### config.mk
export PLATFORM = ihp-sg13g2
export DESIGN_NAME = floating_point_fma_issue
export DESIGN_NICKNAME = d
export VERILOG_FILES = /design/src/rtl/floating_point_fma_issue.sv
export SDC_FILE = /design/constraint.sdc
export NUM_CORES = 1
export LEC_CHECK = 0
export BUFFER_PORTS_ARGS = -buffer_cell sg13g2_buf_2
export CAP_MARGIN = 20
export CORE_UTILIZATION = 25
export DETAILED_ROUTE_END_ITERATION = 6
export HOLD_SLACK_MARGIN = 0.06
export PLACE_DENSITY = 0.43
export SETUP_SLACK_MARGIN = 0.15
export SLEW_MARGIN = 10
export SYNTH_ARGS = -nofsm -noshare
export SYNTH_HDL_FRONTEND = slang
export SYNTH_SLANG_ARGS = --single-unit
### constraint.sdc
create_clock -name clk -period 1.2 [get_ports clk]
set_clock_uncertainty 0.2 [all_clocks]
set_input_delay 0.18 -clock clk [delete_from_list [all_inputs] [get_ports clk]]
set_output_delay 0.18 -clock clk [all_outputs]
set_load 0.005 [all_outputs]
### src/rtl/floating_point_fma_issue.sv
// rtl/floating_point_fma_issue.sv - registered issue/retire stage around the combinational FMA datapath
// Stage-1 operand registers feed the datapath; results land in a 2-entry in-order FIFO with sticky flag accumulation.
module floating_point_fma_issue #(
  parameter int exp_width  = 8,
  parameter int frac_width = 23,
  parameter int tag_width  = 4
) (
  input  logic                          clk,
  input  logic                          reset,
  input  logic                          in_valid,
  output logic                          in_ready,
  input  logic [exp_width+frac_width:0] in_op1,
  input  logic [exp_width+frac_width:0] in_op2,
  input  logic [exp_width+frac_width:0] in_op_sum,
  input  logic [1:0]                    in_round_mode,
  input  logic                          in_use_dyn,
  input  logic [tag_width-1:0]          in_tag,
  input  logic [1:0]                    csr_round_mode,
  output logic [exp_width+frac_width:0] fma_op1,
  output logic [exp_width+frac_width:0] fma_op2,
  output logic [exp_width+frac_width:0] fma_op_sum,
  output logic [1:0]                    fma_round_mode,
  input  logic [exp_width+frac_width:0] fma_result,
  input  logic [4:0]                    fma_exception,
  output logic                          out_valid,
  input  logic                          out_ready,
  output logic [exp_width+frac_width:0] out_result,
  output logic [4:0]                    out_exception,
  output logic [tag_width-1:0]          out_tag,
  input  logic                          flush,
  input  logic                          flags_clear,
  output logic [4:0]                    flags
);

  localparam int W  = exp_width + frac_width + 1;
  localparam int EW = W + 5 + tag_width;

  logic                 s1_valid_q, s1_valid_d;
  logic [W-1:0]         op1_q, op1_d;
  logic [W-1:0]         op2_q, op2_d;
  logic [W-1:0]         sum_q, sum_d;
  logic [1:0]           rm_q, rm_d;
  logic [tag_width-1:0] tag_q, tag_d;

  logic [EW-1:0]        mem_q [2];
  logic                 wr_ptr_q, wr_ptr_d;
  logic                 rd_ptr_q, rd_ptr_d;
  logic [1:0]           count_q, count_d;
  logic [4:0]           flags_q, flags_d;

  logic [1:0]           occupancy;
  logic                 in_fire;
  logic                 out_fire;
  logic                 push;
  logic [EW-1:0]        head;

  // Stage 1 always drains into the FIFO; the in_ready gate guarantees room.
  assign push      = s1_valid_q;
  assign head      = mem_q[rd_ptr_q];
  assign out_valid = (count_q != 2'd0);
  assign out_fire  = out_valid & out_ready;
  assign occupancy = {1'b0, s1_valid_q} + count_q;
  assign in_ready  = ~flush & ((occupancy < 2'd2) | out_fire);
  assign in_fire   = in_valid & in_ready;

  assign {out_result, out_exception, out_tag} = out_valid ? head : '0;

  assign fma_op1        = op1_q;
  assign fma_op2        = op2_q;
  assign fma_op_sum     = sum_q;
  assign fma_round_mode = rm_q;
  assign flags          = flags_q;

  always_comb begin
    s1_valid_d = in_fire;
    op1_d      = op1_q;
    op2_d      = op2_q;
    sum_d      = sum_q;
    rm_d       = rm_q;
    tag_d      = tag_q;
    if (in_fire) begin
      op1_d = in_op1;
      op2_d = in_op2;
      sum_d = in_op_sum;
      rm_d  = in_use_dyn ? csr_round_mode : in_round_mode;
      tag_d = in_tag;
    end

    wr_ptr_d = wr_ptr_q;
    rd_ptr_d = rd_ptr_q;
    count_d  = count_q;
    if (flush) begin
      wr_ptr_d = 1'b0;
      rd_ptr_d = 1'b0;
      count_d  = 2'd0;
    end else begin
      if (push)     wr_ptr_d = ~wr_ptr_q;
      if (out_fire) rd_ptr_d = ~rd_ptr_q;
      count_d = count_q + {1'b0, push} - {1'b0, out_fire};
    end

    // Clear first, then OR in the retiring entry; a flushed pop contributes nothing.
    flags_d = flags_q;
    if (flags_clear)         flags_d = '0;
    if (out_fire && !flush)  flags_d = flags_d | out_exception;
  end

  always_ff @(posedge clk) begin
    if (reset) begin
      s1_valid_q <= 1'b0;
      op1_q      <= '0;
      op2_q      <= '0;
      sum_q      <= '0;
      rm_q       <= '0;
      tag_q      <= '0;
      wr_ptr_q   <= 1'b0;
      rd_ptr_q   <= 1'b0;
      count_q    <= 2'd0;
      flags_q    <= '0;
    end else begin
      s1_valid_q <= s1_valid_d;
      op1_q      <= op1_d;
      op2_q      <= op2_d;
      sum_q      <= sum_d;
      rm_q       <= rm_d;
      tag_q      <= tag_d;
      wr_ptr_q   <= wr_ptr_d;
      rd_ptr_q   <= rd_ptr_d;
      count_q    <= count_d;
      flags_q    <= flags_d;
    end
  end

  // Storage needs no reset: outputs are masked whenever the FIFO is empty.
  always_ff @(posedge clk) begin
    if (push) mem_q[wr_ptr_q] <= {fma_result, fma_exception, tag_q};
  end

endmodule

After elaboration in Yosys (flattened, before gate mapping)
Memory sizes are Yosys's and may differ from the RTL's. A register that Yosys moved wholly into a read port is not among the register bits.
Index checks and enable logic that the tools add are counted.
{"block": "word_totals", "ff_bits": 112, "ram_bits": 82, "input_bits": 148, "output_inout_bits": 146, "wordCells": 34, "mem_count": 1}
{"memory": "mem_q", "depth": 2, "word_bits": 41, "rd": 1, "rd_clocked_by_memory_dff": 1, "wr": 1, "line": "45", "text": "logic [EW-1:0] mem_q [2];"}
{"block": "classes", "addsub": 2, "order_cmp": 1, "mux": 8, "bitwise_logic": 8, "reduce_logical": 4}
{"operator": "two-way mux 41 bit", "n": 1}
{"operator": "two-way mux 5 bit", "n": 2}
{"operator": "bitwise OR 5 bit", "n": 1}
{"operator": "two-way mux 1 bit", "n": 4}
{"operator": "AND 1 bit", "n": 3}
{"operator": "NOT 1 bit", "n": 3}
{"operator": "adder 2 x 1 -> 2 bit", "n": 1}
{"operator": "less-than comparator 2 bit (second input constant)", "n": 1}
{"operator": "two-way mux 2 bit", "n": 1}
{"operator": "nonzero test 2 bit", "n": 1}
{"operator": "OR reduction 2 bit", "n": 1}
{"operator": "subtractor 2 x 1 -> 2 bit", "n": 1}
{"operator": "logical AND 1 bit", "n": 1}
{"operator": "logical NOT 1 bit", "n": 1}
{"operator": "bitwise OR 1 bit", "n": 1}

Depth between registers and ports, before layout
Gate-level depths: netlist (run 1).
{"block": "depth", "depth_word": 5, "depth_mapped": 8, "mapped_depth_nobuf": 4}

Worst setup path after synthesis (run 1)
OpenSTA, ideal clock, no wires.
{"block": "synth_path", "path_type": "register to register", "startpoint": "register s1_valid_q (netlist: push)", "endpoint": "register op1_q[29] (netlist: fma_op1[29])", "setup_ns": 0.126, "arrival_ns": 0.923, "required_time_ns": 0.874, "path_slack_ns": -0.049, "stages_incl_launch_ff": 9, "path_buffers": 4, "synth_period_minus_slack_ns": 1.249, "path_cell_list": "dfrbpq_1 buf_8 and2_2 mux2_1 buf_8 buf_16 buf_16 o21ai_1 a21oi_1"}
{"block": "synth_between", "elab_chain_len": 5}
{"element": "from (decl)", "line": "38", "text": "logic s1_valid_q, s1_valid_d;"}
{"element": "from (signal assigned)", "line": "121", "text": "s1_valid_q <= s1_valid_d;"}
{"element": "adder 2 x 1 -> 2 bit", "line": "62", "text": "assign occupancy = {1'b0, s1_valid_q} + count_q;"}
{"element": "less-than comparator 2 bit", "line": "63", "text": "assign in_ready = ~flush & ((occupancy < 2'd2) | out_fire);"}
{"element": "bitwise OR 1 bit", "line": "63"}
{"element": "AND 1 bit", "line": "63"}
{"element": "AND 1 bit", "line": "64", "text": "assign in_fire = in_valid & in_ready;"}
{"element": "to (signal assigned)", "line": "122", "text": "op1_q <= op1_d;"}
{"element": "to (decl)", "line": "39", "text": "logic [W-1:0] op1_q, op1_d;"}
Every way passes these cells.
A chain may end at the register's enable or synchronous reset.

Worst setup path in the final report (run 1)
{"block": "layout_path", "startpoint": "register count_q[0]", "endpoint": "output port in_ready"}
{"block": "layout_between", "elab_chain_len": 4, "word_cells_on_any_way": 6, "cone_classes": "add/sub (1); order compare (1); bitwise (3); reduce/logical (1)"}
{"element": "from (decl)", "line": "48", "text": "logic [1:0] count_q, count_d;"}
{"element": "from (signal assigned)", "line": "129", "text": "count_q <= count_d;"}
{"element": "adder 2 x 1 -> 2 bit / nonzero test 2 bit (equally long branches)", "line": "62, 60"}
{"element": "less-than comparator 2 bit / AND 1 bit (equally long branches)", "line": "63, 61"}
{"element": "bitwise OR 1 bit (*)", "line": "63"}
{"element": "AND 1 bit (*)", "line": "63"}
{"element": "to (decl)", "line": "11", "text": "output logic in_ready,"}
Every way passes the cells marked *; elsewhere a longest branch is shown, timed or not.

==> reports/metrics.cfg, run 1 <==
[clock_network]
cts_max_level = 5
clk_pin_slew_ns = 0.03
cts_buffer_depth = 3
postCtsHoldBufs = 151
ctsRootBufferMaster = buf_8
cts_buffers = 49
clk_latency_ns = 0.38
clock-sinks = 195
cts_tree = built

[critical_path]
max_stage_delay_ns = 0.20
path_cells = and2_2, mux2_2, buf_8, nor2_2, buf_8
crit_buf_inv = 2
required_ns = 0.82
cp-start-kind = flop
critPathKind = reg -> out
cpMostUsedCell = buf_8
arrival_ns = 1.12
cp_top_family = multiplexers
cp_max_fo = 2
critPathCaptureType = output pin
cp_slowest_cell = mux2_2

[timing]
fin_crit_ns = 1.50
worst_slack_ns = -0.304
drv_slew = 0
maxSlewHeadroom_pct = 92.6
setup_viol = 148
holdWs_ns = -0.0301
drv_fanout = 1
post-route-period-util_pct = 125
rsz0062_at_grt = yes
worst_pin_slew_ns = 0.185
clock.fmax_ghz = 0.665
setup_tns_ns = -28.95
hold_violations = 1

[global_route]
grtUsageTotal_pct = 6.99
grt_max_degree = 17
grt_first_pass_wirelength_mm = 67.9
overflow = 0
antenna_found_initial = 0
grt_pass1_vias = 9577

[die]
io_pins = 294
initial_utilization_pct = 25.4
num_tap_cells = 0
die_height_um = 292
fp.dieW_um = 292
coreArea_sq_mm = 0.0650
rows = 67
fp.dieArea_sq_mm = 0.0854

[placement]
gp_congestion = 0.576
port_buffers = 293
place_hpwl_mm = 34.3

[hold_path]
min_path_type = in -> reg

[logic_synthesis]
ys.warnings.count = 1
syn_area_per_cell_sq_um = 19.7
synth_cell_types = 24
syn-cell-area_sq_mm = 0.0165
synth_cells = 840
yosysSeqAreaShare_pct = 57.7
ys_ff_latch = 195

[outcome]
violations = negative hold slack, max-fanout violations, negative setup slack
status = complete, but fails checks

[power]
p_leak_nw = 2540
power_mw = 17.4
p_per_area_mw_per_mm2 = 600
vdd_ir_drop_max_mv = 7.22

[drt]
drt-total-wl_mm = 46.3
drc = 0
routedWlPerCell_um = 27.1
num_vias = 8587
first_pass_iters = 4
drtIter0Drc = 350
ant_nets = 0
vias_per_cell = 5.03

[cells_and_area]
layout.nets = 1853
syn_to_final_growth_pct = 75.6
antenna_cells = 0
drive_gt1_share_pct = 36.8

[flow_run]
maxCapViolCount = 0

-- routing by layer --
layer / vias to the layer above / wire length (um) / global-route usage, %
Metal5: - / 0 / 0
Metal1: 4652 / - / -
Metal3: 83 / 21700 / 12.1
Metal2: 3852 / 23700 / 15.9
Metal4: 0 / 919 / 0.290
-- tightest hold or removal path: cells and delay by family --
family,cells,cell delay (ns)
buffers and inverters,2,0.17
AND/OR/NAND/NOR,2,0.10
AO/OA/AOI/OAI,1,0.06
-- cell usage in the layout, fill, tap and decap left out, drive strengths merged --
cell / count
buf: 606
tiehi: 195
dfrbpq: 195
dlygate4sd3: 150
a21oi: 145
o21ai: 102
nand3: 101
mux2: 86
nand2b: 44
nand2: 42
nor2: 9
nor3: 9
a22oi: 5
inv: 5
nor2b: 5
xor2: 2
and2: 1
or2: 1
xnor2: 1
nor4: 1
dlygate4sd2: 1
-- registers in the layout, indices dropped and copies added, names as in the netlist, named ones only --
signal / cells
tag_q: 4
mem_q: 82
flags: 5
fma_op2: 32
count_q: 2
fma_round_mode: 2
fma_op_sum: 32
push: 1
fma_op1: 32
wr_ptr_q: 1
rd_ptr_q: 1
-- path summary, 6_finish.rpt --
check / start / end / slack [ns] / cells after the start
max: count_q[0] / in_ready / -0.30 / 5
min: flush / fma_op2[18] / -0.03 / 5
max reg2reg: count_q[0] / fma_op1[5] / -0.22 / 9
min reg2reg: fma_op_sum[27] / fma_op_sum[27] / 0.10 / 2
-- kinds of logic after synthesis --
group           share of synthesized area (%)
compound gates                           13.9
simple gates                             11.2
flops                                    57.7
buf+inv                                  7.49
mux                                      9.43
xor+xnor                                0.263
other cells                            0.0439
-- metrics by stage --
| stage | utilization (%) | worst slack, ns | instance area, sq um | std cells |
|---|---|---|---|---|
| floorplan | - | -0.0359 | 18000 | 1034 |
| global placement | 33.1 | -0.117 | 21600 | 1399 |
| detailed placement | 33.1 | -0.147 | 21600 | 1399 |
| CTS | 42.7 | -0.364 | 27800 | 1679 |
| global route | 44.7 | -0.421 | 29100 | 1706 |
| finish | 44.7 | -0.304 | 29100 | 1706 |
-- Yosys cell counts --
cell type	n	area (sq um)
nand3_1	101	916
or2_1	1	9.07
tiehi	1	7.26
nor4_1	1	10.9
nand2b_1	44	399
xor2_1	2	29.0
nor2b_1	5	45.4
and2_2	1	10.9
buf_8	10	236
dfrbpq_1	195	9550
nor2_1	8	58.1
inv_1	2	10.9
buf_1	33	240
o21ai_1	102	925
xnor2_1	1	14.5
nand2_1	42	305
nor3_1	9	81.6
buf_2	27	245
a22oi_1	5	54.2
a21oi_1	145	1320
mux2_1	86	1560
nor2_2	1	10.9
buf_4	10	145
buf_16	8	363
-- layout make-up --
type / count / area, sq um
fill: 3822 / 36000
timing repair buffer: 708 / 10400
clock buffer: 49 / 1500
tie: 195 / 1420
inverter: 2 / 23.6
sequential: 195 / 9690
multi-input combinational: 554 / 6040
clock inverter: 3 / 16.3
-- where the power goes --
| group | switching, mW | internal [mW] |
|---|---|---|
| Clock | 2.03 | 3.97 |
| Sequential | 0.210 | 9.54 |
| Combinational | 0.625 | 1.05 |
| Total | 2.86 | 14.6 |
-- repair_timing --
action                                  CTS  global route
pin swaps                                99            56
gates resized for setup                 211           116
endpoints found under the hold margin   187             9
setup buffers                            77            27
cloned                                    0             0
endpoints found under the setup margin  328           340
Note: power is estimated with default switching activity, not from simulation.
==> inputs of run 2 (changes only) <==
--- a/config.mk
+++ b/config.mk
@@ -10,7 +10,7 @@
 export CORE_UTILIZATION = 25
 export DETAILED_ROUTE_END_ITERATION = 6
 export HOLD_SLACK_MARGIN = 0.06
-export PLACE_DENSITY = 0.43
+export PLACE_DENSITY = 0.41
 export SETUP_SLACK_MARGIN = 0.15
 export SLEW_MARGIN = 10
 export SYNTH_ARGS = -nofsm -noshare
==> constraint.sdc (replaced) <==
create_clock -name clk -period 1.5 [get_ports clk]
set_clock_uncertainty 0.2 [all_clocks]
set_input_delay 0.225 -clock clk [delete_from_list [all_inputs] [get_ports clk]]
set_output_delay 0.225 -clock clk [all_outputs]
set_load 0.005 [all_outputs]
==> run 2 against run 1 <==
  * The flow finishes with violations (max-fanout violations, negative setup slack)
  * Sequential cell count stayed put
  * Sequential share of layout area rose by 3.1 points
  * Sequential power shrank 20%
  * Critical endpoint is now out_result[21]
  * First-iteration DRC count increased by 2.9%
  * Final area is 9.8% lower
  * Global-route usage is 0.26 points lower
  * Utilization shrank 4.4 points
  * Register-to-register slack improved by 0.18 ns
  * Count of clock-buffer cells in the layout is the same
  * Combinational power down 30%
  * Highest routed layer is now Metal5
  * Largest cell class is now sequential cells
  * Die area is the same
==> reports/metrics.cfg, run 2 (synthesized netlist as in run 1, its figures left out) <==
[outcome]
status = complete, but fails checks
violations = max-fanout violations, negative setup slack

[critical_path]
cp_max_fo = 6  ; +4
critPathCaptureType = output pin
max_stage_delay_ns = 0.21  ; about the same
cpMostUsedCell = buf_8
arrival_ns = 1.13  ; about the same
cp-start-kind = flop
required_ns = 1.07  ; +0.25 ns
critPathKind = reg -> out
path_cells = buf_1, buf_8, buf_8, nand2b_1, a21oi_2, buf_2
cp_slowest_cell = dfrbpq_2

[power]
p_per_area_mw_per_mm2 = 525  ; -13%
vdd_ir_drop_max_mv = 7.82  ; +8.3%
p_leak_nw = 2630  ; +3.6%

[drt]
num_vias = 8320  ; -3.1%
drtIter0Drc = 360  ; +2.9%
ant_nets = 0  ; unchanged
first_pass_iters = 4  ; unchanged
routedWlPerCell_um = 27.2  ; +0.32%
drc = 0  ; unchanged
vias_per_cell = 5.14  ; +2.1%
drt-total-wl_mm = 44.1  ; -4.8%
dr_wl_metal4_um = 658  ; -28%
wirelength_metal2_mm = 22.5  ; -5.1%
wl_metal3_mm = 20.9  ; -3.5%

[cells_and_area]
largest-register = mem_q
fin_cells = 1619  ; -5.1%
most-common-layout-cells = buf_2 (319), tiehi (195), dfrbpq_1 (192), dlygate4sd3_1 (147), a21oi_1 (111)
layout.nets = 1766  ; -4.7%
drive_gt1_share_pct = 30.3  ; -6.4 points
syn_to_final_growth_pct = 58.4
final_area_sq_mm = 0.0262  ; -9.8%
antenna_cells = 0  ; unchanged
largest_register_ffs = 82  ; unchanged
layout_commonest_cell = buf_2

[die]
fp.dieW_um = 292  ; unchanged
num_tap_cells = 0  ; unchanged
fp.dieArea_sq_mm = 0.0854  ; unchanged
die_height_um = 292  ; unchanged
initial_utilization_pct = 25.4  ; unchanged
coreArea_sq_mm = 0.0650  ; unchanged
rows = 67  ; unchanged
io_pins = 294  ; unchanged

[timing]
holdWs_ns = 0.103  ; +0.133 ns
rsz0062_at_grt = yes
hold_violations = 0  ; -1
setup_viol = 36  ; -76%
worst_slack_ns = -0.0573  ; +0.247 ns
post-route-period-util_pct = 104
drv_fanout = 1  ; unchanged
drv_slew = 0  ; unchanged
fin_crit_ns = 1.56
maxSlewHeadroom_pct = 89.9  ; -2.8 points
clock.fmax_ghz = 0.642
worst_pin_slew_ns = 0.254  ; +0.0690 ns
setup_tns_ns = -0.934  ; +28.02 ns

[hold_path]
min_path_type = reg -> reg
hp-start = fma_op2[19]

[global_route]
grt_max_degree = 17  ; unchanged
grtUsageTotal_pct = 6.73  ; -0.26 points
antenna_found_initial = 0  ; unchanged
grt_first_pass_wirelength_mm = 65.3  ; -3.9%
overflow = 0  ; unchanged
grt_pass1_vias = 9282  ; -3.1%

[placement]
gp_congestion = 0.570  ; -1.0%
place_hpwl_mm = 34.2  ; -0.21%
dp.cells = 1388  ; -0.79%
place_area_sq_mm = 0.0209  ; -3.1%
post-place-ws_ns = 0.0640  ; +0.211 ns
port_buffers = 293  ; unchanged

[clock_network]
clock-sinks = 195  ; unchanged
cts_tree = built
cts_buffers = 49  ; unchanged
cts_buffer_depth = 3  ; unchanged
clk_pin_slew_ns = 0.03  ; about the same
ctsRootBufferMaster = buf_8
clk_latency_ns = 0.38  ; about the same
cts_max_level = 5  ; unchanged

[flow_run]
maxCapViolCount = 0  ; unchanged

-- run 2: worst paths after layout --
path | to | slack (ns) | cells after the start
worst min-delay path | fma_op2[19] | 0.10 | 2
worst max-delay path | out_result[21] | -0.06 | 6
worst max register to register | flags[1] | -0.04 | 14
worst min register to register | fma_op2[19] | 0.10 | 2
-- run 2: what timing repair did --
item,4_1_cts,5_1_grt
hold buffers,147,0
gates resized for setup,110,57
pin swaps,56,60
endpoints found under the hold margin,187,0
setup buffers,26,6
setup endpoints to repair,118,140
-- run 2: cell type report --
class	count	area (sq um)
Fill cell	4032	38800
Inverter	2	23.6
Clock inverter	3	16.3
Multi-Input combinational cell	554	5970
Sequential cell	195	9560
Timing Repair Buffer	621	7730
Tie cell	195	1420
Clock buffer	49	1500
-- run 2: metal layers --
metal / vias to the layer above / track usage [%] / part of all wire [%]
Metal2: 3774 / 15.3 / 51
Metal4: 2 / 0.150 / 1.5
Metal3: 64 / 11.8 / 47
Metal1: 4480 / - / -
Metal5: - / 0 / 0.0068
-- run 2: report_power, final --
| part | internal [mW] | switching [mW] |
|---|---|---|
| clock | 3.18 | 1.64 |
| sequential | 7.60 | 0.161 |
| combinational | 0.712 | 0.464 |
| total | 11.5 | 2.27 |
-- run 2: metrics by stage --
step / power (mW) / utilization, %
after floorplan: 8.27 / -
after global placement: 8.72 / 32.1
after detailed placement: 8.71 / 32.1
after CTS: 13.9 / 39.6
after global routing: 14.3 / 40.3
final: 13.8 / 40.3
-- run 2: worst max-delay path, delay by kind of cell, from the launching register on --
family                 cells  cell delay, ns
buffers and inverters      4            0.37
flip-flops                 1            0.21
AND/OR/NAND/NOR            1            0.09
AO/OA/AOI/OAI              1            0.08
==> inputs of run 3 (changes only) <==
--- a/config.mk
+++ b/config.mk
@@ -12,7 +12,9 @@
 export HOLD_SLACK_MARGIN = 0.06
 export PLACE_DENSITY = 0.41
 export SETUP_SLACK_MARGIN = 0.15
+export SKIP_CTS_REPAIR_TIMING = 1
 export SLEW_MARGIN = 10
 export SYNTH_ARGS = -nofsm -noshare
 export SYNTH_HDL_FRONTEND = slang
 export SYNTH_SLANG_ARGS = --single-unit
+export TNS_END_PERCENT = 30
==> run 3 against run 2 <==
  * Final cell count fell by 0.86%
  * Routed wire length fell by 0.48%
  * The flow still finishes with violations (max-fanout violations, negative setup slack)
  * Critical path type unchanged
  * Power fell by 0.10%
  * First-iteration DRC count fell by 5.6%
  * Sequential power barely moved
  * Final area fell by 1.8%
  * Non-clock buffer count fell by 14
  * Maximum frequency fell by 0.41%
  * Worst hold slack got worse by 0.10 ns
  * Sequential share of layout area rose by 0.65 points
  * Global-route usage fell by 0.24 points
  * Sequential cell count did not move
==> reports/metrics.cfg, run 3 (synthesized netlist as in run 1, its figures left out) <==
[timing]
worst_pin_slew_ns = 0.249  ; -0.00511 ns
worst_slack_ns = -0.0637  ; -0.00638 ns
rsz0062_at_grt = yes
drv_slew = 0  ; unchanged
setup_viol = 32  ; -11%
hold_violations = 0  ; unchanged
maxSlewHeadroom_pct = 90.1  ; +0.20 points
holdWs_ns = 0.00142  ; -0.102 ns
fin_crit_ns = 1.56  ; +0.00638 ns
post-route-period-util_pct = 104  ; +0.43 points
clock.fmax_ghz = 0.639  ; -0.41%
drv_fanout = 1  ; unchanged

[cells_and_area]
final_area_sq_mm = 0.0258  ; -1.8%
layout.nets = 1752  ; -0.79%
antenna_cells = 0  ; unchanged
fin_cells = 1605  ; -0.86%
drive_gt1_share_pct = 29.7  ; -0.67 points
layout_commonest_cell = buf_2
largest_register_ffs = 82  ; unchanged
syn_to_final_growth_pct = 55.7
most-common-layout-cells = buf_2 (321), tiehi (195), dfrbpq_1 (192), dlygate4sd3_1 (148), a21oi_1 (115)
largest-register = mem_q

[die]
num_tap_cells = 0  ; unchanged
io_pins = 294  ; unchanged
rows = 67  ; unchanged
fp.dieArea_sq_mm = 0.0854  ; unchanged
initial_utilization_pct = 25.4  ; unchanged
coreArea_sq_mm = 0.0650  ; unchanged
fp.dieW_um = 292  ; unchanged
die_height_um = 292  ; unchanged

[placement]
place_hpwl_mm = 34.2  ; unchanged
gp_congestion = 0.570  ; unchanged
port_buffers = 293  ; unchanged
place_area_sq_mm = 0.0209  ; unchanged
dp.cells = 1388  ; unchanged

[critical_path]
cp-start-kind = flop
r2r-start = count_q[0]
critPathKind = reg -> out
r2r_cells = 8  ; -6
max_stage_delay_ns = 0.21  ; about the same
rr_endpoint = fma_op2[28]
cp_top_family = buffers and inverters
critPathCaptureType = output pin
cp_slowest_cell = dfrbpq_2
required_ns = 1.07  ; about the same
rrSetupSlack_ns = 0.06  ; +0.10 ns
crit_buf_inv = 5  ; +1
arrival_ns = 1.14  ; about the same
cp_max_fo = 7  ; +1
path_cells = nor2_2, buf_8, buf_16, buf_2, buf_16, a21oi_1, buf_2

[clock_network]
cts_tree = built
cts_buffer_depth = 3  ; unchanged
clk_latency_ns = 0.38  ; about the same
cts_max_level = 5  ; unchanged
cts_buffers = 49  ; unchanged
ctsRootBufferMaster = buf_8
clock-sinks = 195  ; unchanged
clk_pin_slew_ns = 0.03  ; about the same

[drt]
first_pass_iters = 6  ; +2
drc = 0  ; unchanged
routedWlPerCell_um = 27.3  ; +0.39%
vias_per_cell = 5.14  ; about the same
drtIter0Drc = 340  ; -5.6%
ant_nets = 0  ; unchanged
num_vias = 8244  ; -0.91%
drt-total-wl_mm = 43.8  ; -0.48%

[global_route]
overflow = 0  ; unchanged
grt_first_pass_wirelength_mm = 62.1  ; -4.9%
antenna_found_initial = 0  ; unchanged
grtUsageTotal_pct = 6.49  ; -0.24 points
grt_pass1_vias = 8567  ; -7.7%
grt_max_degree = 17  ; unchanged

[flow_run]
maxCapViolCount = 0  ; unchanged

[hold_path]
whs_path_depth = 5  ; +3
hp-start = flush
min_path_type = in -> reg
min_to = fma_op_sum[13]

[power]
vdd_ir_drop_max_mv = 5.48  ; -30%
p_per_area_mw_per_mm2 = 534  ; +1.7%
p_leak_nw = 2650  ; +0.45%

[outcome]
violations = max-fanout violations, negative setup slack
status = complete, but fails checks

[run 3: changes by cell type in the layout (fill, tap and decap cells not counted), moves of 4 or more]
cell,previous run,this run
a21oi_1,111,115
buf_16,26,22
buf_4,11,18
buf_1,82,76
a21oi_2,34,30
buf_8,85,71
[run 3: per-stage QoR]
stage	setup slack, ns	util [%]	power [mW]	setup TNS, ns
floorplan	0.240	-	8.27	0
global placement	0.0742	32.1	8.72	0
detailed placement	0.0640	32.1	8.71	0
CTS	-0.331	34.5	13.6	-10.12
global route	-0.180	39.6	14.3	-5.89
finish	-0.0637	39.6	13.7	-1.30
[run 3: where the power goes]
| group | total, mW | switching [mW] | internal, mW |
|---|---|---|---|
| registers | 7.76 | 0.160 | 7.60 |
| logic | 1.17 | 0.461 | 0.707 |
| clock network | 4.81 | 1.64 | 3.17 |
| total | 13.7 | 2.26 | 11.5 |
[run 3: worst max-delay path by stage]
stage | startpoint | end | slack, ns | depth (start not counted)
floorplan | push | in_ready | 0.24 | 7
CTS | flop | out_result[15] | -0.33 | 5
global placement | out_ready | fma_op2[25] | 0.07 | 8
global route | flop | out_result[11] | -0.18 | 6
detailed placement | out_ready | fma_op1[31] | 0.06 | 8
finish | count_q[1] | out_result[16] | -0.06 | 7
[run 3: metal layers]
| layer | wire (um) | global-route usage [%] | vias to the layer above |
|---|---|---|---|
| Metal5 | 0 | 0 | - |
| Metal4 | 160 | 0 | 0 |
| Metal3 | 21000 | 11.8 | 38 |
| Metal2 | 22700 | 14.4 | 3760 |
| Metal1 | - | - | 4446 |
[run 3: cell type report]
type,instances,area [sq um]
fill,4071,39300
sequential,195,9560
timing repair buffer,607,7310
multi-input combinational,554,5940
clock buffer,49,1500
tie,195,1420
clock inverter,3,16.3
inverter,2,10.9
[run 3: worst reg2reg max path, stage by stage (launching register included)]
cell      delay [ns]
dfrbpq_2        0.21
and2_2          0.12
mux2_2          0.19
buf_1           0.11
buf_8           0.11
buf_2           0.09
buf_4           0.10
o21ai_1         0.10
a21oi_1         0.08
